<file path="src/rtl/fifo_wr_arbiter.sv">
// Round-robin arbiter sharing one FIFO push port among N valid/ready producers.
// A grant lasts up to MAX_BURST beats and is always followed by one idle cycle.
module fifo_wr_arbiter #(
    parameter int N         = 4,
    parameter int WIDTH     = 8,
    parameter int MAX_BURST = 4
) (
    input  logic                 clk,
    input  logic                 rst,
    input  logic [N-1:0]         req_valid,
    input  logic [N*WIDTH-1:0]   req_data,
    output logic [N-1:0]         req_ready,
    output logic [N-1:0]         grant,
    output logic                 fifo_push,
    output logic [WIDTH-1:0]     fifo_data,
    input  logic                 fifo_full
);

    localparam int IDX_W  = (N > 1) ? $clog2(N) : 1;
    localparam int BEAT_W = $clog2(MAX_BURST) + 1;
    localparam logic [IDX_W-1:0]  LAST_RST  = IDX_W'(N - 1);
    localparam logic [BEAT_W-1:0] BEAT_LAST = BEAT_W'(MAX_BURST - 1);

    typedef enum logic {
        IDLE  = 1'b0,
        BURST = 1'b1
    } state_t;

    state_t              state_q;
    logic [IDX_W-1:0]    owner_q;
    logic [IDX_W-1:0]    last_q;
    logic [IDX_W-1:0]    owner_d;
    logic [BEAT_W-1:0]   beats_q;
    logic [BEAT_W-1:0]   beats_d;
    logic [WIDTH-1:0]    data_arr [N];
    logic                own_valid;
    logic                xfer;
    logic                last_beat;

    genvar gi;
    generate
        for (gi = 0; gi < N; gi++) begin : g_unpack
            assign data_arr[gi] = req_data[gi*WIDTH +: WIDTH];
        end
    endgenerate

    // Search starts just after the previous owner; the modulo keeps non-power-of-two N in range.
    function automatic logic [IDX_W-1:0] rr_pick(input logic [N-1:0] v,
                                                 input logic [IDX_W-1:0] last);
        logic [IDX_W-1:0] sel;
        logic             found;
        int               idx;
        sel   = '0;
        found = 1'b0;
        for (int k = 1; k <= N; k++) begin
            idx = (int'(last) + k) % N;
            if (!found && v[idx[IDX_W-1:0]]) begin
                sel   = idx[IDX_W-1:0];
                found = 1'b1;
            end
        end
        return sel;
    endfunction

    assign owner_d   = rr_pick(req_valid, last_q);
    assign own_valid = req_valid[owner_q];
    assign xfer      = !rst && (state_q == BURST) && own_valid && !fifo_full;
    assign last_beat = (beats_q == BEAT_LAST);
    assign beats_d   = beats_q + BEAT_W'(1);

    always_comb begin
        req_ready = '0;
        grant     = '0;
        fifo_push = 1'b0;
        fifo_data = '0;
        if (!rst && state_q == BURST) begin
            grant[owner_q]     = 1'b1;
            req_ready[owner_q] = !fifo_full;
            fifo_push          = xfer;
            fifo_data          = data_arr[owner_q];
        end
    end

    always_ff @(posedge clk) begin
        if (rst) begin
            state_q <= IDLE;
            owner_q <= '0;
            last_q  <= LAST_RST;
            beats_q <= '0;
        end else begin
            case (state_q)
                IDLE: begin
                    if (|req_valid) begin
                        owner_q <= owner_d;
                        beats_q <= '0;
                        state_q <= BURST;
                    end
                end
                BURST: begin
                    // A full FIFO with valid high is a stall: nothing moves.
                    if (xfer) begin
                        beats_q <= beats_d;
                        if (last_beat) begin
                            last_q  <= owner_q;
                            state_q <= IDLE;
                        end
                    end else if (!own_valid) begin
                        last_q  <= owner_q;
                        state_q <= IDLE;
                    end
                end
                default: state_q <= IDLE;
            endcase
        end
    end

endmodule

</file>
<file path="config.mk">
export PLATFORM = asap7
export DESIGN_NAME = fifo_wr_arbiter
export DESIGN_NICKNAME = d
export VERILOG_FILES = /design/src/rtl/fifo_wr_arbiter.sv
export SDC_FILE = /design/constraint.sdc
export NUM_CORES = 1
export LEC_CHECK = 0
export ABC_AREA = 1
export BUFFER_PORTS_ARGS = -buffer_cell BUFx2_ASAP7_75t_R
export CAP_MARGIN = 30
export CORE_MARGIN = 1
export CORE_UTILIZATION = 49
export CORNER = TC
export DETAILED_ROUTE_END_ITERATION = 10
export GPL_TIMING_DRIVEN = 1
export PLACE_DENSITY = 0.81
export REMOVE_ABC_BUFFERS = 1
export SETUP_SLACK_MARGIN = 20.0
export SLEW_MARGIN = 20
export SYNTH_ARGS = -nofsm -noshare
export SYNTH_HDL_FRONTEND = slang
export SYNTH_SLANG_ARGS = --single-unit
</file>
<file path="constraint.sdc">
# times in ps, capacitances in fF
create_clock -name clk -period 270 [get_ports clk]
set_input_delay 13.5 -clock clk [delete_from_list [all_inputs] [get_ports clk]]
set_output_delay 13.5 -clock clk [all_outputs]
set_load 10 [all_outputs]
</file>
<file path="asap7_excerpts/config.mk">
# Some lines of asap7/config.mk
# A value set with ?= is a default, which the design's own settings replace.
export DONT_USE_CELLS          = *x1p*_ASAP7* *xp*_ASAP7*
export DONT_USE_CELLS          += SDF* ICG*
export PLACE_DENSITY ?= 0.60
export MIN_ROUTING_LAYER       ?= M2
export MIN_CLK_ROUTING_LAYER   ?= M4
export MAX_ROUTING_LAYER       ?= M7
</file>
<file path="asap7_excerpts/tech.lef">
# Some lines of asap7/lef/asap7_tech_1x_201209.lef
LAYER M1
  TYPE ROUTING ;
  DIRECTION VERTICAL ;
  PITCH 0.036 ;
  WIDTH 0.018 ;
END M1
LAYER M2
  TYPE ROUTING ;
  DIRECTION HORIZONTAL ;
  WIDTH 0.018 ;
  PITCH 0.045 0.036 ;
END M2
LAYER M3
  TYPE ROUTING ;
  DIRECTION VERTICAL ;
  PITCH 0.036 ;
  WIDTH 0.018 ;
END M3
LAYER M4
  TYPE ROUTING ;
  DIRECTION HORIZONTAL ;
  PITCH 0.048 ;
  WIDTH 0.024 ;
END M4
LAYER M5
  TYPE ROUTING ;
  DIRECTION VERTICAL ;
  PITCH 0.048 ;
  WIDTH 0.024 ;
END M5
LAYER M6
  TYPE ROUTING ;
  DIRECTION HORIZONTAL ;
  PITCH 0.064 ;
  WIDTH 0.032 ;
END M6
LAYER M7
  TYPE ROUTING ;
  DIRECTION VERTICAL ;
  PITCH 0.064 ;
  WIDTH 0.032 ;
  TYPE ROUTING ;
  DIRECTION VERTICAL ;
END M7
# Some lines of asap7/lef/asap7sc7p5t_28_R_1x_220121a.lef
SITE asap7sc7p5t
  CLASS CORE ;
  SIZE 0.054 BY 0.270 ;
END asap7sc7p5t
</file>
<file path="asap7_excerpts/setRC.tcl">
# Some lines of asap7/setRC.tcl
# kohm/um and fF/um, for estimates until the routed wires are extracted.
set_layer_rc -layer M2 -resistance 4.62311E-02 -capacitance 1.84542E-01
set_layer_rc -layer M3 -resistance 3.63251E-02 -capacitance 1.53955E-01
set_layer_rc -layer M4 -resistance 2.03083E-02 -capacitance 1.89434E-01
set_layer_rc -layer M5 -resistance 1.93005E-02 -capacitance 1.71593E-01
set_layer_rc -layer M6 -resistance 1.18619E-02 -capacitance 1.76146E-01
set_layer_rc -layer M7 -resistance 1.25311E-02 -capacitance 1.47030E-01
set_wire_rc -signal -resistance 3.23151E-02 -capacitance 1.73323E-01
set_wire_rc -clock -resistance 5.13971E-02 -capacitance 1.44549E-01
</file>
<file path="asap7_excerpts/cells.lib">
/* Excerpt of the cell library that the flow read, with its values unchanged. Cells: for some kinds
   of gate, the type with the most instances after synthesis. It also covers part of the worst setup
   path after layout. Delay tables are given for some arcs of that path, cut to the rows and columns
   near its slews and loads. Of an arc's conditions, only those that set its delay on the path are
   kept. Further tables are examples, with their first few index points only. Units and nominal
   conditions, the same in each file, are given once. Everything else is left out. */
/* asap7/lib/NLDM/asap7sc7p5t_AO_RVT_TT_nldm_211120.lib.gz */
library (asap7sc7p5t_AO_RVT_TT_nldm_211120) {
  delay_model : table_lookup;
  capacitive_load_unit (1,ff);
  leakage_power_unit : "1pW";
  time_unit : "1ps";
  voltage_unit : "1V";
  nom_temperature : 25;
  nom_voltage : 0.7;
  operating_conditions (PVT_0P7V_25C) {
    process : 1;
    temperature : 25;
    voltage : 0.7;
  }
  lu_table_template (delay_template_7x7_x1) {
    variable_1 : input_net_transition;
    variable_2 : total_output_net_capacitance;
  }
  cell (AO22x2_ASAP7_75t_R) {
    area : 0.1458;
    pin (Y) {
      direction : output;
      function : "(A1 * A2) + (B1 * B2)";
      timing () {
        related_pin : "B1";
        timing_sense : positive_unate;
        timing_type : combinational;
        when : "(!A1 * A2 * B2)";
        cell_fall (delay_template_7x7_x1) {
          index_1 ("5, 10, 20, 40");
          index_2 ("1.44, 2.88, 5.76");
          values ( \
            "26.075, 29.6046, 35.3945", \
            "27.6212, 31.1223, 36.8891", \
            "30.5679, 34.0833, 39.8921", \
            "37.2346, 40.7668, 46.4842" \
          );
        }
      }
    }
    pin (A1) {
      direction : input;
      capacitance : 0.510194;
    }
    pin (A2) {
      direction : input;
      capacitance : 0.558678;
    }
    pin (B1) {
      direction : input;
      capacitance : 0.546109;
    }
    pin (B2) {
      direction : input;
      capacitance : 0.584891;
    }
  }
}
/* asap7/lib/NLDM/asap7sc7p5t_INVBUF_RVT_TT_nldm_220122.lib.gz */
library (asap7sc7p5t_INVBUF_RVT_TT_nldm_211120) {
  lu_table_template (delay_template_7x7_x1) {
    variable_1 : input_net_transition;
    variable_2 : total_output_net_capacitance;
  }
  power_lut_template (power_template_7x7_x1) {
    variable_1 : input_transition_time;
    variable_2 : total_output_net_capacitance;
  }
  cell (BUFx6f_ASAP7_75t_R) {
    area : 0.1458;
    pin (Y) {
      direction : output;
      function : "A";
      timing () {
        related_pin : "A";
        timing_sense : positive_unate;
        timing_type : combinational;
        cell_fall (delay_template_7x7_x1) {
          index_1 ("10, 20, 40");
          index_2 ("2.88, 5.76, 11.52");
          values ( \
            "17.6858, 19.9362, 23.7036", \
            "21.2604, 23.4789, 27.2467", \
            "27.2737, 29.6023, 33.501" \
          );
        }
      }
    }
    pin (A) {
      direction : input;
      capacitance : 1.20287;
    }
  }
  cell (INVx1_ASAP7_75t_R) {
    area : 0.04374;
    leakage_power () {
      value : 51.1588;
    }
    pin (Y) {
      direction : output;
      function : "!A";
      internal_power () {
        related_pin : "A";
        rise_power (power_template_7x7_x1) {
          index_1 ("5, 10, 20");
          index_2 ("0.72, 1.44");
          values ( \
            "0.121576, 0.124757", \
            "0.116237, 0.119238", \
            "0.114365, 0.116262" \
          );
        }
      }
    }
    pin (A) {
      direction : input;
      capacitance : 0.619928;
    }
  }
  cell (INVx3_ASAP7_75t_R) {
    area : 0.0729;
    pin (Y) {
      direction : output;
      function : "!A";
      timing () {
        related_pin : "A";
        timing_sense : negative_unate;
        timing_type : combinational;
        cell_fall (delay_template_7x7_x1) {
          index_1 ("20, 40");
          index_2 ("1.44, 2.88, 5.76");
          values ( \
            "8.38607, 10.9878, 14.9703", \
            "10.9016, 14.5221, 19.9901" \
          );
        }
      }
    }
    pin (A) {
      direction : input;
      capacitance : 1.76686;
    }
  }
}
/* asap7/lib/NLDM/asap7sc7p5t_OA_RVT_TT_nldm_211120.lib.gz */
library (asap7sc7p5t_OA_RVT_TT_nldm_211120) {
  lu_table_template (delay_template_7x7_x1) {
    variable_1 : input_net_transition;
    variable_2 : total_output_net_capacitance;
  }
  cell (OA21x2_ASAP7_75t_R) {
    area : 0.10206;
    pin (Y) {
      direction : output;
      function : "(A1 * B) + (A2 * B)";
      timing () {
        related_pin : "A1";
        timing_sense : positive_unate;
        timing_type : combinational;
        cell_fall (delay_template_7x7_x1) {
          index_1 ("5, 10");
          index_2 ("1.44, 2.88, 5.76");
          values ( \
            "23.8591, 27.3456, 33.0815", \
            "25.1168, 28.5936, 34.3381" \
          );
        }
      }
    }
    pin (A1) {
      direction : input;
      capacitance : 0.554684;
    }
    pin (A2) {
      direction : input;
      capacitance : 0.584891;
    }
    pin (B) {
      direction : input;
      capacitance : 0.572654;
    }
  }
}
/* asap7/lib/NLDM/asap7sc7p5t_SEQ_RVT_TT_nldm_220123.lib */
library (asap7sc7p5t_SEQ_RVT_TT_nldm_220123) {
  lu_table_template (delay_template_7x7) {
    variable_1 : input_net_transition;
    variable_2 : total_output_net_capacitance;
  }
  cell (DFFHQNx1_ASAP7_75t_R) {
    area : 0.2916;
    pin (QN) {
      direction : output;
      function : "IQN";
      timing () {
        related_pin : "CLK";
        timing_sense : non_unate;
        timing_type : rising_edge;
        cell_rise (delay_template_7x7) {
          index_1 ("5, 10, 20");
          index_2 ("2.88, 5.76");
          values ( \
            "59.6949, 73.0025", \
            "61.4278, 74.7336", \
            "64.6866, 77.9935" \
          );
        }
      }
    }
    pin (CLK) {
      direction : input;
      capacitance : 0.474736;
    }
    pin (D) {
      direction : input;
      capacitance : 0.558822;
    }
    ff (IQN,IQNN) {
      clocked_on : "CLK";
      next_state : "!D";
    }
  }
}
/* asap7/lib/NLDM/asap7sc7p5t_SIMPLE_RVT_TT_nldm_211120.lib.gz */
library (asap7sc7p5t_SIMPLE_RVT_TT_nldm_211120) {
  lu_table_template (delay_template_7x7_x1) {
    variable_1 : input_net_transition;
    variable_2 : total_output_net_capacitance;
  }
  power_lut_template (power_template_7x7_x1) {
    variable_1 : input_transition_time;
    variable_2 : total_output_net_capacitance;
  }
  cell (NAND2x1_ASAP7_75t_R) {
    area : 0.08748;
    leakage_power () {
      value : 91.2355;
    }
    pin (Y) {
      direction : output;
      function : "(!A) + (!B)";
    }
    pin (A) {
      direction : input;
      capacitance : 0.990183;
    }
    pin (B) {
      direction : input;
      capacitance : 0.990331;
    }
  }
  cell (NAND2x2_ASAP7_75t_R) {
    area : 0.1458;
    pin (Y) {
      direction : output;
      function : "(!A) + (!B)";
      timing () {
        related_pin : "B";
        timing_sense : negative_unate;
        timing_type : combinational;
        cell_rise (delay_template_7x7_x1) {
          index_1 ("20, 40");
          index_2 ("2.88, 5.76, 11.52");
          values ( \
            "16.9193, 22.8014, 34.3481", \
            "22.6464, 30.0821, 42.0118" \
          );
        }
      }
    }
    pin (A) {
      direction : input;
      capacitance : 1.92205;
    }
    pin (B) {
      direction : input;
      capacitance : 2.03952;
    }
  }
  cell (NOR2x1_ASAP7_75t_R) {
    area : 0.08748;
    leakage_power () {
      value : 82.0628;
    }
    pin (Y) {
      direction : output;
      function : "(!A * !B)";
      internal_power () {
        related_pin : "B";
        rise_power (power_template_7x7_x1) {
          index_1 ("5, 10, 20");
          index_2 ("0.72, 1.44, 2.88");
          values ( \
            "0.228081, 0.232551, 0.235763", \
            "0.22085, 0.227728, 0.229636", \
            "0.215885, 0.21955, 0.223622" \
          );
        }
      }
    }
    pin (A) {
      direction : input;
      capacitance : 1.00136;
    }
    pin (B) {
      direction : input;
      capacitance : 1.01718;
    }
  }
}
</file>
=== Cells and area after synthesis, for the excerpt's cell types ===
{| class="wikitable"
|+ Cells by type
! cell !! count !! area of all instances (um2)
|-
| INVx1 || 33 || 1.443
|-
| NOR2x1 || 19 || 1.662
|-
| NAND2x1 || 16 || 1.400
|-
| DFFHQNx1 || 8 || 2.333
|-
| OA21x2 || 8 || 0.816
|-
| NAND2x2 || 5 || 0.729
|-
| BUFx6f || 2 || 0.292
|-
| INVx3 || 2 || 0.146
|-
| types not in the excerpt (19) || 66 || 7.742
|-
| all cells || 159 || 16.563
|}

=== Cell delays on the worst setup path of the routed design ===
With extracted wires. A load is pins plus wire; the timer also models wire resistance, so a delay can differ from the table's value at that load.

* Kind: reg2out
* Launch clock arrival: 37.2 ps

{| class="wikitable"
|+ Arcs
! cell !! timing arc !! edge in and out !! input wire delay (ps) !! slew at the input (ps) !! load capacitance (fF) !! arc delay (ps)
|-
| DFFHQNx1 || CLK -> QN || rise -> rise || 0.0 || 15.5 || 3.49 || 65.9
|-
| INVx2 || A -> Y || rise -> fall || 0.3 || 43.0 || 5.04 || 22.9
|-
| NAND2x2 || B -> Y || fall -> rise || 0.3 || 27.9 || 4.36 || 22.4
|-
| INVx3 || A -> Y || rise -> fall || 0.2 || 27.3 || 4.37 || 14.2
|-
| AO22x2 || B1 -> Y || fall -> fall || 0.4 || 17.6 || 0.88 || 28.5
|-
| OA21x2 || A1 -> Y || fall -> fall || 0.1 || 9.6 || 1.60 || 25.3
|-
| BUFx6f || A -> Y || fall -> fall || 0.2 || 12.0 || 10.14 || 23.1
|}

* Data arrival time: 241.9 ps
* Data required time: 256.5 ps
* Slack: 14.6 ps

==> impl_metrics.yaml <==
clocking:
  cts_num_sinks: 8
  cts_tree: "built"
  htree_num_levels: 1
  clk_pin_slew_worst_paths_ps: 15
  cts.path.max_buffers: 2
  ctsRootBufferMaster: "BUFx2"
  clkLatencyLatePin_ps: 37
  cts_buffers: 3
sta:
  fmax_mhz: 3916
  period_share_pct: 94.59
  relSlewSlack_pct: 70.90
  finalSetupViolations: 0
  fin_tns_setup_ps: 0
  rsz0062_at_grt: "true"
  tightestPinTransition_ps: 93.13
  drv_slew: 0
  fin_crit_ps: 255.4
  setup_slack_ps: 14.60
  hold_violations: 0
  fin_hold_ws_ps: 3.819
  skew_ps: 1.727
route:
  antenna_left: 0
  drt_iter0_drc: 10
  drt-total-wl_um: 397
  vias_per_cell: 5.830
  drc: 0
  wl_per_cell_um: 1.470
  vias: 1574
  drt-pass1-iter-count: 2
final_layout:
  layout-drive-gt1-share_pct: 46.49
  utilization_pct: 73.03
  layout.cells.non_filler: 270
  diodes: 0
  area_growth_pct: 44.45
  layout.nets: 269
  fin_area_sq_um: 23.93
power_and_ir_drop:
  power_switching_mw: 0.1429
  netSwitchingFraction_pct: 49.98
  p_seq_share_pct: 18.3
  p_comb_share_pct: 73.6
  p_leak_nw: 22.51
  ir_drop_mv: 7.304
  clock_power_share_pct: 8.1
  p_per_area_nw_per_um2: 11950
  total_power_mw: 0.2858
  p_int_mw: 0.1429
floorplan:
  ios: 56
  die_w_um: 7.813
  initial_core_util_pct: 50.56
  dieHeight_um: 7.813
  core-area_sq_um: 32.76
  die-area_sq_um: 61.04
  rows: 21
synthesis:
  synth_fa_ha_area_share_pct: 0
  synth_area_per_cell_sq_um: 0.1042
  synthSimpleGateAreaFrac_pct: 32.13
  ys_ff_latch: 8
  synth_warnings: 1
  synth_comb_area_leader: "compound AO/OA/AOI/OAI gates"
  synth.cell_area_sq_um: 16.56
  yosys.cell_types.count: 27
  yosysTopAreaCell: "DFFHQNx1"
  yosysTopAreaCellShare_pct: 14.08
  synth_area_leaders: "DFFHQNx1 14%, NOR2x1 10%, AOI21x1 9.2%, INVx1 8.7%, NAND2x1 8.5%"
  synth_compound_area_share_pct: 38.03
  netlist_instances: 159
  yosysSeqAreaShare_pct: 14.08
  synth_xor_area_share_pct: 1.937
placement:
  dp_hpwl_um: 312.7
  dp_cells: 257
  gp_congestion: 0.5211
  post_dp_cell_area_sq_um: 21.78
  place_ws_ps: 19.41
  io_buffers: 55
setup_path:
  end_kind: "output pin"
  crit_path_max_fanout: 8
  cp.arrival_ps: 242
  critPathRequiredTime_ps: 257
  cp-start-kind: "register"
  worstSetupPathType: "reg2out"
global_route:
  grtUsageTotal_pct: 8.319
  grt_pass1_wl_um: 652
  first_global_vias: 1545
  gr-total-overflow: 0
  grt_max_degree: 11
hold_path:
  hold_class: "in2reg"
run_status:
  status: "finished clean"
job:
  max-cap-violations: 0
==> critical path, cell delays in order (launching register included) <==
cell	delay [ps]
DFFHQNx1	66
INVx2	23
NAND2x2	22
INVx3	14
AO22x2	28
OA21x2	25
BUFx6f	23
==> state kept, by name (all words and copies together), names as in the netlist <==
| name | flops |
|---|---|
| owner_q | 2 |
| beats_q | 3 |
| state_q | 1 |
| last_q | 2 |
==> cells in the mapped netlist <==
library cell / instances
AO21x1: 9
OA21x2: 8
INVx1: 33
AO22x1: 8
NOR2x2: 1
OR5x1: 1
NOR2x1: 19
INVx2: 1
NAND2x2: 5
OAI21x1: 7
BUFx6f: 2
XNOR2x2: 1
XOR2x2: 1
INVx3: 2
AND3x2: 1
INVx5: 1
BUFx2: 1
NAND3x1: 3
NAND2x1: 16
AND2x2: 3
OR3x1: 1
OAI22x1: 9
NOR3x1: 1
DFFHQNx1: 8
AOI21x1: 13
OR2x2: 2
BUFx3: 2
==> metal layers <==
| metal | vias up | routed length, um | GRT usage (%) |
|---|---|---|---|
| M1 | 653 | - | - |
| M2 | 788 | 144 | 17.66 |
| M3 | 106 | 187 | 17.45 |
| M4 | 27 | 46 | 2.569 |
| M5 | 0 | 18 | 2.810 |
| M6 | 0 | 0 | 0 |
| M7 | - | 0 | 0 |
==> power by group through the flow <==
| stage | clock network, mW | registers, mW | logic [mW] |
|---|---|---|---|
| 3_3_place_gp | 0 | 0.0551 | 0.179 |
| 3_5_place_dp | 0 | 0.0552 | 0.180 |
| 5_1_grt | 0.0255 | 0.0530 | 0.218 |
| 4_1_cts | 0.0233 | 0.0524 | 0.207 |
| 6_report | 0.0230 | 0.0524 | 0.210 |
| 2_1_floorplan | 0 | 0.0562 | 0.142 |
==> final timing paths <==
check / start / to / slack, ps / cells past startpoint
worst max register to register: last_q[0] / owner_q[1] / 26 / 8
worst min register to register: beats_q[2] / beats_q[2] / 78 / 3
worst min-delay path: rst / beats_q[2] / 4 / 2
worst max-delay path: owner_q[0] / fifo_data[6] / 15 / 6
==> logic make-up after synthesis <==
| family | after synthesis |
|---|---|
| and+or+nand+nor | 53 |
| DFF | 8 |
| AOI/OAI and AO/OA | 54 |
| xor gates and xnor gates | 2 |
| buffers and inverters | 42 |
==> final cells by class <==
cell class	instances	area (sq um)
clock buffer	3	0.2187
multi-input combinational	109	12.07
inverter	37	1.823
tap	42	1.225
sequential	8	2.333
timing repair buffer	71	6.255
fill	171	8.835
==> what timing repair did <==
item,in CTS,in global routing
hold buffers,0,0
gates cloned,1,0
resized for setup,34,7
setup endpoints to repair,15,15
pin swaps,2,1
setup buffers,9,0
==> cells in the final DEF, fill, tap and decap left out, drive strengths merged, types with 7 or more instances in the layout <==
cell type / netlist / routed
BUF: 5 / 74
INV: 37 / 37
NAND2: 21 / 21
NOR2: 20 / 20
AOI21: 13 / 13
OAI22: 9 / 9
AO21: 9 / 9
OA21: 8 / 8
DFFHQN: 8 / 8
AO22: 8 / 8
OAI21: 7 / 7
(Power assumes the default switching activity.)
